**config.mk**
```make
export PLATFORM = ihp-sg13g2
export DESIGN_NAME = hazard_ctrl_fsm_flat
export DESIGN_NICKNAME = d
export VERILOG_FILES = /design/src/rtl/hazard_ctrl_fsm_if.sv /design/src/rtl/hazard_ctrl_fsm.sv /design/src/flat_wrapper.sv
export SDC_FILE = /design/constraint.sdc
export NUM_CORES = 1
export LEC_CHECK = 0
export BUFFER_PORTS_ARGS = -buffer_cell sg13g2_buf_2
export CORE_UTILIZATION = 46
export CTS_CLUSTER_SIZE = 8
export DETAILED_ROUTE_END_ITERATION = 10
export GPL_TIMING_DRIVEN = 0
export MAX_ROUTING_LAYER = Metal4
export PLACE_DENSITY = 0.9
export SYNTH_ARGS = -nofsm -noshare
export SYNTH_HDL_FRONTEND = slang
export SYNTH_SLANG_ARGS = --single-unit
```
**constraint.sdc**
```tcl
create_clock -name clk -period 3 [get_ports clk]
set_clock_uncertainty 0.15 [all_clocks]
set_input_delay 0.15 -clock clk [delete_from_list [all_inputs] [get_ports clk]]
set_output_delay 0.15 -clock clk [all_outputs]
set_load 0.005 [all_outputs]
```
**src/rtl/hazard_ctrl_fsm_if.sv**
```systemverilog
// ID/EX hazard inputs and PC / IF-ID / ID-EX control outputs of the hazard controller.
// The pipeline side uses master; the controller uses slave.
interface hazard_ctrl_fsm_if #(
  parameter int REG_W  = 5,
  parameter int ADDR_W = 32,
  parameter int CNT_W  = 16
);
  logic [REG_W-1:0]  rs_id;
  logic [REG_W-1:0]  rt_id;
  logic              rs_used_id;
  logic              rt_used_id;
  logic [REG_W-1:0]  rt_ex;
  logic              load_ex;
  logic              beq_id;
  logic              bne_id;
  logic              beq_ex;
  logic              bne_ex;
  logic              zero_alu;
  logic [ADDR_W-1:0] target_ex;

  logic              hold_pc;
  logic              if_id_hold;
  logic              if_id_flush;
  logic              id_ex_bubble;
  logic              pc_redirect;
  logic [ADDR_W-1:0] pc_target;
  logic [CNT_W-1:0]  stall_cycles;
  logic              protocol_err;

  modport master (
    output rs_id, rt_id, rs_used_id, rt_used_id, rt_ex, load_ex,
           beq_id, bne_id, beq_ex, bne_ex, zero_alu, target_ex,
    input  hold_pc, if_id_hold, if_id_flush, id_ex_bubble, pc_redirect,
           pc_target, stall_cycles, protocol_err
  );

  modport slave (
    input  rs_id, rt_id, rs_used_id, rt_used_id, rt_ex, load_ex,
           beq_id, bne_id, beq_ex, bne_ex, zero_alu, target_ex,
    output hold_pc, if_id_hold, if_id_flush, id_ex_bubble, pc_redirect,
           pc_target, stall_cycles, protocol_err
  );
endinterface

```
**src/rtl/hazard_ctrl_fsm.sv**
```systemverilog
// Pipeline hazard controller: multi-cycle load-use bubbles, delayed beq/bne resolution
// with PC redirect, saturating stall counter and sticky protocol-error flag.
module hazard_ctrl_fsm #(
  parameter int REG_W             = 5,
  parameter int ADDR_W            = 32,
  parameter int LOAD_STALL_CYCLES = 1,
  parameter int BRANCH_DELAY      = 1,
  parameter int CNT_W             = 16
) (
  input  logic             clk,
  input  logic             rst,
  hazard_ctrl_fsm_if.slave bus
);

  // Timer only needs to hold max(LOAD_STALL_CYCLES-2, BRANCH_DELAY-1).
  localparam int TMR_MAX = (LOAD_STALL_CYCLES > BRANCH_DELAY) ? LOAD_STALL_CYCLES : BRANCH_DELAY;
  localparam int TW      = (TMR_MAX > 1) ? $clog2(TMR_MAX) : 1;
  localparam logic [TW-1:0] LOAD_RELOAD = TW'((LOAD_STALL_CYCLES > 1) ? (LOAD_STALL_CYCLES - 2) : 0);
  localparam logic [TW-1:0] BR_RELOAD   = TW'((BRANCH_DELAY > 1) ? (BRANCH_DELAY - 1) : 0);

  typedef enum logic [1:0] {
    RUN        = 2'd0,
    LOAD_STALL = 2'd1,
    BR_WAIT    = 2'd2
  } state_t;

  state_t            state_reg, state_next;
  logic [TW-1:0]     tmr_reg, tmr_next;
  logic [CNT_W-1:0]  stall_reg;
  logic              perr_reg;
  logic              perr_set;

  logic [REG_W-1:0]  rs_id, rt_id, rt_ex;
  logic [ADDR_W-1:0] target_ex;
  logic              load_use;
  logic              taken;

  logic              hold_pc;
  logic              if_id_hold;
  logic              if_id_flush;
  logic              id_ex_bubble;
  logic              pc_redirect;
  logic [ADDR_W-1:0] pc_target;

  assign rs_id     = bus.rs_id;
  assign rt_id     = bus.rt_id;
  assign rt_ex     = bus.rt_ex;
  assign target_ex = bus.target_ex;

  // $zero is never a real dependency, so a load into it cannot cause a hazard.
  assign load_use = bus.load_ex && (rt_ex != '0) &&
                    ((bus.rs_used_id && (rs_id == rt_ex)) ||
                     (bus.rt_used_id && (rt_id == rt_ex)));

  assign taken = (bus.beq_ex && bus.zero_alu) || (bus.bne_ex && !bus.zero_alu);

  always_comb begin
    state_next   = state_reg;
    tmr_next     = tmr_reg;
    hold_pc      = 1'b0;
    if_id_hold   = 1'b0;
    if_id_flush  = 1'b0;
    id_ex_bubble = 1'b0;
    pc_redirect  = 1'b0;
    pc_target    = '0;
    perr_set     = 1'b0;
    if (!rst) begin
      case (state_reg)
        RUN: begin
          // Load-use wins; a branch in IF/ID simply waits there until the stall ends.
          if (load_use) begin
            hold_pc      = 1'b1;
            if_id_hold   = 1'b1;
            id_ex_bubble = 1'b1;
            if (LOAD_STALL_CYCLES > 1) begin
              state_next = LOAD_STALL;
              tmr_next   = LOAD_RELOAD;
            end
          end else if (bus.beq_id || bus.bne_id) begin
            hold_pc     = 1'b1;
            if_id_flush = 1'b1;
            state_next  = BR_WAIT;
            tmr_next    = BR_RELOAD;
          end
        end
        LOAD_STALL: begin
          hold_pc      = 1'b1;
          if_id_hold   = 1'b1;
          id_ex_bubble = 1'b1;
          if (tmr_reg == '0) begin
            state_next = RUN;
          end else begin
            tmr_next = tmr_reg - TW'(1);
          end
        end
        BR_WAIT: begin
          if (tmr_reg != '0) begin
            hold_pc     = 1'b1;
            if_id_flush = 1'b1;
            tmr_next    = tmr_reg - TW'(1);
          end else begin
            // Resolution: a taken branch squashes the fall-through and redirects.
            if (taken) begin
              pc_redirect = 1'b1;
              pc_target   = target_ex;
              if_id_flush = 1'b1;
            end
            perr_set   = !bus.beq_ex && !bus.bne_ex;
            state_next = RUN;
          end
        end
        default: begin
          state_next = RUN;
          tmr_next   = '0;
        end
      endcase
    end
  end

  always_ff @(posedge clk) begin
    if (rst) begin
      state_reg <= RUN;
      tmr_reg   <= '0;
      stall_reg <= '0;
      perr_reg  <= 1'b0;
    end else begin
      state_reg <= state_next;
      tmr_reg   <= tmr_next;
      if ((hold_pc || if_id_hold) && (stall_reg != {CNT_W{1'b1}})) begin
        stall_reg <= stall_reg + CNT_W'(1);
      end
      if (perr_set) begin
        perr_reg <= 1'b1;
      end
    end
  end

  assign bus.hold_pc      = hold_pc;
  assign bus.if_id_hold   = if_id_hold;
  assign bus.if_id_flush  = if_id_flush;
  assign bus.id_ex_bubble = id_ex_bubble;
  assign bus.pc_redirect  = pc_redirect;
  assign bus.pc_target    = pc_target;
  assign bus.stall_cycles = rst ? '0 : stall_reg;
  assign bus.protocol_err = !rst && perr_reg;

endmodule

```
**src/flat_wrapper.sv**
```systemverilog
// flat-port wrapper written by rule: the top's interface ports become plain ports
module hazard_ctrl_fsm_flat 
#(
  parameter int REG_W             = 5,
  parameter int ADDR_W            = 32,
  parameter int LOAD_STALL_CYCLES = 1,
  parameter int BRANCH_DELAY      = 1,
  parameter int CNT_W             = 16
)
  (clk, rst, bus_rs_id, bus_rt_id, bus_rs_used_id, bus_rt_used_id, bus_rt_ex, bus_load_ex, bus_beq_id, bus_bne_id, bus_beq_ex, bus_bne_ex, bus_zero_alu, bus_target_ex, bus_hold_pc, bus_if_id_hold, bus_if_id_flush, bus_id_ex_bubble, bus_pc_redirect, bus_pc_target, bus_stall_cycles, bus_protocol_err);
  hazard_ctrl_fsm_if #(.REG_W(REG_W), .ADDR_W(ADDR_W), .CNT_W(CNT_W)) bus_i ();
  input  logic clk;
  input  logic rst;
  input wire logic [$bits(bus_i.rs_id)-1:0] bus_rs_id;
  input wire logic [$bits(bus_i.rt_id)-1:0] bus_rt_id;
  input wire logic [$bits(bus_i.rs_used_id)-1:0] bus_rs_used_id;
  input wire logic [$bits(bus_i.rt_used_id)-1:0] bus_rt_used_id;
  input wire logic [$bits(bus_i.rt_ex)-1:0] bus_rt_ex;
  input wire logic [$bits(bus_i.load_ex)-1:0] bus_load_ex;
  input wire logic [$bits(bus_i.beq_id)-1:0] bus_beq_id;
  input wire logic [$bits(bus_i.bne_id)-1:0] bus_bne_id;
  input wire logic [$bits(bus_i.beq_ex)-1:0] bus_beq_ex;
  input wire logic [$bits(bus_i.bne_ex)-1:0] bus_bne_ex;
  input wire logic [$bits(bus_i.zero_alu)-1:0] bus_zero_alu;
  input wire logic [$bits(bus_i.target_ex)-1:0] bus_target_ex;
  output wire logic [$bits(bus_i.hold_pc)-1:0] bus_hold_pc;
  output wire logic [$bits(bus_i.if_id_hold)-1:0] bus_if_id_hold;
  output wire logic [$bits(bus_i.if_id_flush)-1:0] bus_if_id_flush;
  output wire logic [$bits(bus_i.id_ex_bubble)-1:0] bus_id_ex_bubble;
  output wire logic [$bits(bus_i.pc_redirect)-1:0] bus_pc_redirect;
  output wire logic [$bits(bus_i.pc_target)-1:0] bus_pc_target;
  output wire logic [$bits(bus_i.stall_cycles)-1:0] bus_stall_cycles;
  output wire logic [$bits(bus_i.protocol_err)-1:0] bus_protocol_err;
  assign bus_i.rs_id = bus_rs_id;
  assign bus_i.rt_id = bus_rt_id;
  assign bus_i.rs_used_id = bus_rs_used_id;
  assign bus_i.rt_used_id = bus_rt_used_id;
  assign bus_i.rt_ex = bus_rt_ex;
  assign bus_i.load_ex = bus_load_ex;
  assign bus_i.beq_id = bus_beq_id;
  assign bus_i.bne_id = bus_bne_id;
  assign bus_i.beq_ex = bus_beq_ex;
  assign bus_i.bne_ex = bus_bne_ex;
  assign bus_i.zero_alu = bus_zero_alu;
  assign bus_i.target_ex = bus_target_ex;
  assign bus_hold_pc = bus_i.hold_pc;
  assign bus_if_id_hold = bus_i.if_id_hold;
  assign bus_if_id_flush = bus_i.if_id_flush;
  assign bus_id_ex_bubble = bus_i.id_ex_bubble;
  assign bus_pc_redirect = bus_i.pc_redirect;
  assign bus_pc_target = bus_i.pc_target;
  assign bus_stall_cycles = bus_i.stall_cycles;
  assign bus_protocol_err = bus_i.protocol_err;
  hazard_ctrl_fsm #(.REG_W(REG_W), .ADDR_W(ADDR_W), .LOAD_STALL_CYCLES(LOAD_STALL_CYCLES), .BRANCH_DELAY(BRANCH_DELAY), .CNT_W(CNT_W)) u_core (.clk(clk), .rst(rst), .bus(bus_i));
endmodule
```
==> flow_metrics.env, run 1 <==
export IMPL_outcome="finished, final reports clean"
export IMPL_use_metal4=0.00256
export IMPL_io_pins=111
export IMPL_crit_chain="and4_1 -> and4_2 -> nand4_1 -> o21ai_1 -> nand4_1 -> mux2_1"
export IMPL_peakVddDrop_uv=2940
export IMPL_cpLargestDelayFamily="simple AND/OR/NAND/NOR gates"
export IMPL_grtUsagemetal3=0.111
export IMPL_grt_max_degree=9
export IMPL_p_leak_uw=0.0986
export IMPL_p_comb_frac=0.142
export IMPL_final_fill_count=247
export IMPL_synth_warnings=1
export IMPL_p_per_area_nw_per_um2=143
export IMPL_synth_top_area_frac=0.365
export IMPL_pre_cts_ws_ps=1220
export IMPL_p_int_uw=433
export IMPL_startpoint_type="register"
export IMPL_ys_flop_type="dfrbpq_1"
export IMPL_fp_dieArea_um2=11600
export IMPL_drive_gt1_frac=0.377
export IMPL_antennaDiodeCount=0
export IMPL_fin_util=0.750
export IMPL_cts_sinks=18
export IMPL_area_growth_pct=52.0
export IMPL_path_buf_inv=0
export IMPL_critical_path_max_stage_delay_ps=330
export IMPL_largest_register_ffs=16
export IMPL_dp_hpwl_mm=6.55
export IMPL_grt_pass1_wl_mm=10.7
export IMPL_syn_avg_cell_area_um2=14.1
export IMPL_tap_cells=0
export IMPL_row_count=18
export IMPL_swShare=0.176
export IMPL_power_share_clock=0.229
export IMPL_cts_resized=0
export IMPL_crit_required_ps=2920
export IMPL_wl_metal4_um=236
export IMPL_synth_area_leaders="dfrbpq_1 36%, and2_1 13%, mux2_1 9.0%, nor2_1 6.0%, xor2_1 4.8%"
export IMPL_multiInputGateArea_um2=1410
export IMPL_cp_arrival_ps=1630
export IMPL_drv_fanout=0
export IMPL_die_w_um=107
export IMPL_setup_violations=0
export IMPL_ctsHoldBuffers=0
export IMPL_synth_seq_area_share=0.365
export IMPL_cts_buffers=5
export IMPL_cp_end_kind="register"
export IMPL_grtUsagemetal2=0.250
export IMPL_power_switching_uw=92.6
export IMPL_coreArea_um2=4900
export IMPL_period_needed_ps=1710
export IMPL_setup_tns_ps=0
export IMPL_clock_latency_ps=180
export IMPL_cts_repair_timing_setup_buffer_count=0
export IMPL_yosysUniqueCellTypes=27
export IMPL_max_cap_violations=0
export IMPL_cts_tree="built"
export IMPL_path_class="register to register"
export IMPL_crit_path_top_delay_cell="o21ai_1"
export IMPL_synthCells=172
export IMPL_antenna_found_initial=0
export IMPL_vias=1573
export IMPL_wire_per_inst_um=23.6
export IMPL_cpMostUsedCell="nand4_1"
export IMPL_wl_metal2_mm=4.43
export IMPL_ant_nets=0
export IMPL_setup_slack_ps=1290
export IMPL_yosysMostFrequentCell="and2_1"
export IMPL_grt_pass1_vias=1536
export IMPL_regArea_um2=882
export IMPL_drt_vias_per_instance=5.03
export IMPL_start_util=0.493
export IMPL_root_buffer="buf_4"
export IMPL_cts_buffer_depth=2
export IMPL_yosys_top_cells_count="35 x and2_1, 20 x nor2_1, 18 x dfrbpq_1"
export IMPL_syn_cell_area_um2=2420
export IMPL_yosys_area_top_type="dfrbpq_1"
export IMPL_route_metal3_wl_mm=2.71
export IMPL_hold_viol_final=0
export IMPL_nNetsFinal=370
export IMPL_gp_congestion=0.607
export IMPL_crit_fanout=7
export IMPL_drt_initial_drc_count=109
export IMPL_dr_pass1_iters=4
export IMPL_busiest_layer="Metal2"
export IMPL_hold_class="input port to register"
export IMPL_grt_use_total=0.120
export IMPL_io_buffers=110
export IMPL_fmax_mhz=584
export IMPL_tightestPinTransition_ps=372
export IMPL_yosys_register_bits=18
export IMPL_die_h_um=107
export IMPL_rsz0062_at_grt="no"
export IMPL_wl_mm=7.38
export IMPL_htree_num_levels=2
export IMPL_drc=0
export IMPL_slew_violations=0
export IMPL_path_clk_slew_ps=40
export IMPL_p_total_uw=526
export IMPL_fin_crit_sh=0.571
export IMPL_slew_headroom=0.851
export IMPL_pwr_share_seq=0.629
export IMPL_overflow=0
==> worst reg2reg max path, stage delays in order, from the launching register on <==
cell and delay, ps:
dfrbpq_1 210, and4_1 200, and4_2 230, nand4_1 120, o21ai_1 330, nand4_1 200, mux2_1 160
==> logic make-up (layout without fill, tap and decap cells) <==
| group | Yosys count | in the layout | share of synthesized area |
|---|---|---|---|
| compound gates | 10 | 10 | 0.0420 |
| flops | 18 | 18 | 0.365 |
| xor+xnor | 11 | 11 | 0.0661 |
| buf+inv | 19 | 143 | 0.0496 |
| other cells | 1 | 18 | 0.00300 |
| simple gates | 101 | 101 | 0.384 |
| mux | 12 | 12 | 0.0901 |
==> through the flow <==
stage,cells,area [um2],hold slack [ps]
global placement,299,3540,121
finish,313,3670,37.2
CTS,313,3670,33.5
floorplan,189,2540,110
global route,313,3670,54.3
detailed placement,306,3590,126
==> path summary, 6_finish.rpt <==
kind,startpoint,slack (ps),depth (start not counted),end
max,u_core.stall_reg[2]$_SDFFE_PP0P_,1290,6,u_core.stall_reg[10]$_SDFFE_PP0P_
min,bus_bne_ex,40,4,u_core.perr_reg$_SDFFE_PP0P_
max reg2reg,u_core.stall_reg[2]$_SDFFE_PP0P_,1290,6,u_core.stall_reg[10]$_SDFFE_PP0P_
min reg2reg,u_core.perr_reg$_SDFFE_PP0P_,140,2,u_core.perr_reg$_SDFFE_PP0P_
==> cell usage in the layout (no fill, tap or decap), drive strengths merged <==
master,n
or2,1
nor2,21
and4,5
o21ai,3
a21o,1
a21oi,5
mux2,12
nand3b,1
xor2,8
buf,131
inv,12
nand2,4
nand4,5
a22oi,1
xnor2,3
nor3,2
and2,35
and3,2
dfrbpq,18
tiehi,18
nor4,3
nor2b,12
nand3,9
nand2b,1
==> power by group through the flow <==
stage / combinational (uW) / clock (uW) / sequential (uW)
2_1_floorplan: 30.5 / 0 / 334
3_3_place_gp: 69.6 / 0 / 334
3_5_place_dp: 73.9 / 0 / 334
4_1_cts: 74.3 / 121 / 330
5_1_grt: 82.0 / 130 / 331
6_report: 74.5 / 121 / 330
==> final cells by class <==
class                      instances  share of cell area
sequential                        18               0.240
buffer                             9              0.0178
clock inverter                     2             0.00296
inverter                          10              0.0148
multi-input combinational        134               0.383
timing repair buffer             117               0.286
clock buffer                       5              0.0198
tie                               18              0.0356
==> per-layer routing <==
layer   up-vias  part of all wire
Metal4        0             0.032
Metal1      843                 -
Metal2      683              0.60
Metal3       47              0.37
Metal5        -                 0
No activity file was read; power rests on OpenSTA's default activity.
==> run 2: changes to the inputs <==
--- a/config.mk
+++ b/config.mk
@@ -6,12 +6,12 @@
 export NUM_CORES = 1
 export LEC_CHECK = 0
 export BUFFER_PORTS_ARGS = -buffer_cell sg13g2_buf_2
-export CORE_UTILIZATION = 46
+export CORE_UTILIZATION = 43
 export CTS_CLUSTER_SIZE = 8
 export DETAILED_ROUTE_END_ITERATION = 10
 export GPL_TIMING_DRIVEN = 0
 export MAX_ROUTING_LAYER = Metal4
-export PLACE_DENSITY = 0.9
+export PLACE_DENSITY = 0.85
 export SYNTH_ARGS = -nofsm -noshare
 export SYNTH_HDL_FRONTEND = slang
 export SYNTH_SLANG_ARGS = --single-unit
==> constraint.sdc (replaced) <==
create_clock -name clk -period 1.8 [get_ports clk]
set_clock_uncertainty 0.15 [all_clocks]
set_input_delay 0.09 -clock clk [delete_from_list [all_inputs] [get_ports clk]]
set_output_delay 0.09 -clock clk [all_outputs]
set_load 0.005 [all_outputs]
==> run 2 against run 1 <==
Sequential share of layout area fell by 0.41 points. Critical path type is now input port to primary output. Critical path depth grew 2. Core utilization is 5.0 points lower. Global-route usage is 0.75 points lower. Die area is 4.7% higher. Sequential power grew 67%. Non-clock buffer count rose by 6. Wire length is 2.5% lower. Power is 67% higher. Clock-buffer cell count unchanged. Via count shrank 1.3%. Combinational power grew 72%. Largest cell class unchanged.
==> flow_metrics.env, run 2 (synthesis gave the netlist of run 1 again) <==
export IMPL_outcome="finished, final reports clean"
export IMPL_coreArea_um2=5340
export IMPL_clock_latency_ps=190
export IMPL_io_pins=111
export IMPL_p_leak_uw=0.121
export IMPL_drt_initial_drc_count=65
export IMPL_wire_per_inst_um=22.5
export IMPL_ant_nets=0
export IMPL_fin_crit_sh=0.904
export IMPL_setup_violations=0
export IMPL_fmax_mhz=615
export IMPL_start_util=0.452
export IMPL_gp_congestion=0.759
export IMPL_final_cell_mix="111 x buf_2, 35 x and2_1, 20 x nor2_1, 19 x buf_1"
export IMPL_crit_fanout=8
export IMPL_fp_dieArea_um2=12100
export IMPL_path_class="input port to primary output"
export IMPL_peakVddDrop_uv=2550
export IMPL_drc=0
export IMPL_rsz0062_at_grt="no"
export IMPL_nNetsFinal=376
export IMPL_root_buffer="buf_4"
export IMPL_area_growth_pct=54.6
export IMPL_max_cap_violations=0
export IMPL_cts_buffer_depth=2
export IMPL_cts_resized=0
export IMPL_grt_use_total=0.113
export IMPL_wl_metal2_mm=4.02
export IMPL_hold_class="input port to register"
export IMPL_drv_fanout=0
export IMPL_hold_viol_final=0
export IMPL_dp_hpwl_mm=6.37
export IMPL_tightestPinTransition_ps=337
export IMPL_cts_sinks=18
export IMPL_cp_arrival_ps=1390
export IMPL_row_count=19
export IMPL_dr_max_layer_used="Metal4"
export IMPL_die_w_um=110
export IMPL_period_needed_ps=1630
export IMPL_crit_path_top_delay_cell="dlygate4sd3_1"
export IMPL_path_clk_slew_ps=40
export IMPL_swShare=0.176
export IMPL_crit_chain="dlygate4sd3_1 -> buf_2 -> a21oi_1 -> nor3_1 -> buf_1 -> buf_1 -> and2_1 -> buf_2"
export IMPL_die_h_um=110
export IMPL_cts_buffers=5
export IMPL_cpLargestDelayFamily="buffers and inverters"
export IMPL_power_switching_uw=155
export IMPL_grt_max_degree=9
export IMPL_pwr_share_seq=0.627
export IMPL_p_comb_frac=0.145
export IMPL_critical_path_max_stage_delay_ps=350
export IMPL_crit_required_ps=1560
export IMPL_wl_mm=7.19
export IMPL_cts_tree="built"
export IMPL_dr_pass1_iters=4
export IMPL_drive_gt1_frac=0.373
export IMPL_path_buf_inv=5
export IMPL_startpoint_type="input port"
export IMPL_largest_register_ffs=16
export IMPL_tap_cells=0
export IMPL_power_share_clock=0.228
export IMPL_antenna_found_initial=0
export IMPL_slew_headroom=0.866
export IMPL_p_per_area_nw_per_um2=235
export IMPL_grt_pass1_wl_mm=10.6
export IMPL_io_buffers=110
export IMPL_wl_metal4_um=93
export IMPL_p_total_uw=878
export IMPL_slew_violations=0
export IMPL_antennaDiodeCount=0
export IMPL_final_common_cell="buf_2"
export IMPL_setup_tns_ps=0
export IMPL_p_int_uw=724
export IMPL_vias=1552
export IMPL_drt_vias_per_instance=4.87
export IMPL_grt_pass1_vias=1511
export IMPL_route_metal3_wl_mm=3.07
export IMPL_overflow=0
export IMPL_htree_num_levels=2
export IMPL_cp_end_kind="primary output"
[run 2: changes by cell type in the layout (fill, tap and decap cells not counted)]
cell           before  now
dlygate4sd3_1       0    2
buf_2             110  111
buf_1              16   19
[run 2: stage by stage]
| step | cells | hold slack [ps] | util | setup WS, ps | cell area [um2] |
|---|---|---|---|---|---|
| finish | 319 | 33.8 | 0.699 | 173 | 3740 |
| floorplan | 189 | 88.3 | - | 298 | 2540 |
| global route | 319 | 47.8 | 0.699 | 13.7 | 3740 |
| detailed placement | 306 | 129 | 0.672 | 79.9 | 3590 |
| CTS | 315 | 20.9 | 0.693 | 68.1 | 3710 |
| global placement | 299 | 122 | 0.662 | 119 | 3540 |
[run 2: what timing repair did]
item | 4_1_cts | 5_1_grt
setup endpoints to repair | 0 | 6
hold buffers | 2 | 0
setup buffers | 0 | 4
endpoints found under the hold margin | 1 | 0
[run 2: final cells by class]
| cell class | count | area (um2) |
|---|---|---|
| fillers | 288 | 1610 |
| multi-input cells | 134 | 1410 |
| tie cells | 18 | 131 |
| plain buffers | 9 | 65.3 |
| inverters | 10 | 54.4 |
| clock buffers | 5 | 72.6 |
| repair buffers | 123 | 1110 |
| flip-flops and latches | 18 | 882 |
| clock inverters | 2 | 10.9 |
[run 2: power groups by stage]
stage	combinational [uW]	clock, uW	sequential, uW
2_1_floorplan	50.9	0	556
3_3_place_gp	117	0	557
3_5_place_dp	124	0	557
4_1_cts	127	203	551
5_1_grt	139	217	551
6_report	128	200	551
[run 2: metal layers]
layer,vias to the layer above,GRT usage
Metal2,674,0.216
Metal1,854,-
Metal5,-,-
Metal4,0,0
Metal3,24,0.119
[run 2: worst paths after layout]
kind,start,depth (start not counted),slack [ps],endpoint
hold / removal,rst,4,30,u_core.state_reg[1]$_SDFFE_PP0P_
hold reg to reg,u_core.perr_reg$_SDFFE_PP0P_,2,150,u_core.perr_reg$_SDFFE_PP0P_
setup reg to reg,u_core.stall_reg[2]$_SDFFE_PP0P_,7,230,u_core.stall_reg[10]$_SDFFE_PP0P_
setup / recovery,bus_beq_ex,8,170,bus_pc_target[15]
[run 2: tightest hold or removal path: stages]
cell     delay (ps)
buf_2            70
nor2_2           50
o21ai_1          70
nor2_1           50
==> run 3: changes to the inputs <==
--- a/config.mk
+++ b/config.mk
@@ -7,6 +7,7 @@
 export LEC_CHECK = 0
 export BUFFER_PORTS_ARGS = -buffer_cell sg13g2_buf_2
 export CORE_UTILIZATION = 43
+export CTS_BUF_LIST = sg13g2_buf_16
 export CTS_CLUSTER_SIZE = 8
 export DETAILED_ROUTE_END_ITERATION = 10
 export GPL_TIMING_DRIVEN = 0
==> run 3 against run 2 <==
Sequential power is essentially flat. Register-to-register slack hardly changed. Wire length up 1.9%. Combinational power about the same. Core utilization is 2.3 points higher. Critical path depth unchanged. Sequential cell count is the same. Fmax is 4.1% higher. Hold slack better by 15 ps. Critical path type is now register to register. Critical endpoint is now u_core.stall_reg[8]$_SDFFE_PP0P_. Largest power group unchanged.
==> flow_metrics.env, run 3 (synthesis gave the netlist of run 1 again) <==
export IMPL_hold_class="input port to register"
export IMPL_vias=1542
export IMPL_crit_fanout=7
export IMPL_crit_chain="and4_1 -> and4_2 -> nand4_1 -> o21ai_1 -> buf_2 -> buf_1 -> nand2_1 -> mux2_1"
export IMPL_p_comb_frac=0.104
export IMPL_cts_buffers=5
export IMPL_power_switching_uw=192
export IMPL_antenna_found_initial=0
export IMPL_power_share_clock=0.442
export IMPL_rsz0062_at_grt="no"
export IMPL_p_leak_uw=0.119
export IMPL_slew_violations=0
export IMPL_ant_nets=0
export IMPL_fin_crit_sh=0.869
export IMPL_clock_latency_ps=130
export IMPL_grt_pass1_wl_mm=10.7
export IMPL_cts_resized=0
export IMPL_cp_end_kind="register"
export IMPL_cts_repair_timing_setup_buffer_count=0
export IMPL_drt_vias_per_instance=4.86
export IMPL_dr_max_layer_used="Metal4"
export IMPL_cts_tree="built"
export IMPL_path_clk_slew_ps=20
export IMPL_drc=0
export IMPL_grt_use_total=0.113
export IMPL_startpoint_type="register"
export IMPL_row_count=19
export IMPL_max_cap_violations=0
export IMPL_route_metal3_wl_mm=3.06
export IMPL_wl_mm=7.33
export IMPL_reg2reg_slack_ps=240
export IMPL_hold_path_startpoint="bus_beq_ex"
export IMPL_cts_sinks=18
export IMPL_min_to="u_core.perr_reg$_SDFFE_PP0P_"
export IMPL_timing_rr_end="u_core.stall_reg[8]$_SDFFE_PP0P_"
export IMPL_hold_viol_final=0
export IMPL_p_per_area_nw_per_um2=316
export IMPL_crit_path_top_delay_cell="and4_2"
export IMPL_setup_tns_ps=0
export IMPL_antennaDiodeCount=0
export IMPL_grt_pass1_vias=1514
export IMPL_outcome="finished, final reports clean"
export IMPL_fmax_mhz=639
export IMPL_p_int_uw=1030
export IMPL_htree_num_levels=2
export IMPL_wl_metal2_mm=4.18
export IMPL_pwr_share_seq=0.454
export IMPL_root_buffer="buf_16"
export IMPL_slew_headroom=0.866
export IMPL_drv_fanout=0
export IMPL_path_class="register to register"
export IMPL_wl_metal4_um=89
export IMPL_tap_cells=0
export IMPL_setup_violations=0
export IMPL_dp_hpwl_mm=6.37
export IMPL_die_h_um=110
export IMPL_final_common_cell="buf_2"
export IMPL_cts_buffer_depth=2
export IMPL_wire_per_inst_um=23.1
export IMPL_io_buffers=110
export IMPL_final_cell_mix="111 x buf_2, 35 x and2_1, 20 x nor2_1, 19 x buf_1"
export IMPL_peakVddDrop_uv=2610
export IMPL_largest_register_ffs=16
export IMPL_dr_pass1_iters=4
export IMPL_fin_util=0.722
export IMPL_area_growth_pct=59.6
export IMPL_drive_gt1_frac=0.375
export IMPL_tightestPinTransition_ps=337
export IMPL_die_w_um=110
export IMPL_cp_arrival_ps=1430
export IMPL_grt_max_degree=9
export IMPL_drt_initial_drc_count=67
export IMPL_rr_startpoint="u_core.stall_reg[2]$_SDFFE_PP0P_"
export IMPL_crit_required_ps=1660
export IMPL_holdPathStages=4
export IMPL_swShare=0.158
export IMPL_critical_path_max_stage_delay_ps=230
export IMPL_ctsHoldBuffers=0
export IMPL_io_pins=111
export IMPL_nNetsFinal=374
export IMPL_overflow=0
export IMPL_period_needed_ps=1560
export IMPL_start_util=0.452
export IMPL_reg2reg_depth=8
export IMPL_coreArea_um2=5340
export IMPL_crit_start="u_core.stall_reg[2]$_SDFFE_PP0P_"
export IMPL_fp_dieArea_um2=12100
export IMPL_gp_congestion=0.759
-- run 3: changes by cell type in the layout (fill, tap and decap cells not counted), sizes merged --
cell         delta
dlygate4sd3     -2
-- run 3: area by class of cell --
class                      instances  area [um2]
buffer                             9        65.3
clock buffer                       5         227
fill                             270        1490
multi-input combinational        134        1410
tie                               18         131
timing repair buffer             121        1080
sequential                        18         882
inverter                          10        54.4
clock inverter                     2        10.9
-- run 3: worst max-delay path by stage --
stage                                   endpoint  slack [ps]
2_1_floorplan  u_core.stall_reg[10]$_SDFFE_PP0P_         300
3_3_place_gp   u_core.stall_reg[10]$_SDFFE_PP0P_         120
3_5_place_dp   u_core.stall_reg[10]$_SDFFE_PP0P_          80
4_1_cts        u_core.stall_reg[10]$_SDFFE_PP0P_          60
5_1_grt        u_core.stall_reg[10]$_SDFFE_PP0P_         140
6_report        u_core.stall_reg[8]$_SDFFE_PP0P_         240
-- run 3: routing by layer --
layer,GRT usage,vias to the layer above
Metal5,-,-
Metal4,0,0
Metal3,0.118,18
Metal2,0.220,673
Metal1,-,851
-- run 3: worst max-delay path: cells and delay by family (launching register included) --
kind	cells	cell delay, ps
DFF	1	190
and+or+nand+nor	4	610
AOI/OAI and AO/OA	1	110
buffers and inverters	2	230
muxes	1	140
-- run 3: metrics by stage --
stage	worst slack (ps)	instance area [um2]	std cells	power [uW]	hold slack (ps)
after floorplan	298	2540	189	607	88.3
after global placement	119	3540	299	674	122
after detailed placement	79.9	3590	306	681	129
after CTS	62.3	3830	313	1220	41.5
after global routing	136	3860	317	1250	57.0
final	236	3860	317	1220	49.2
-- run 3: power groups by stage --
stage | Combinational, uW | Sequential, uW | Clock (uW)
after global placement | 117 | 557 | 0
after global routing | 138 | 554 | 557
final | 126 | 554 | 538
after detailed placement | 124 | 557 | 0
after floorplan | 50.9 | 556 | 0
after CTS | 125 | 553 | 544
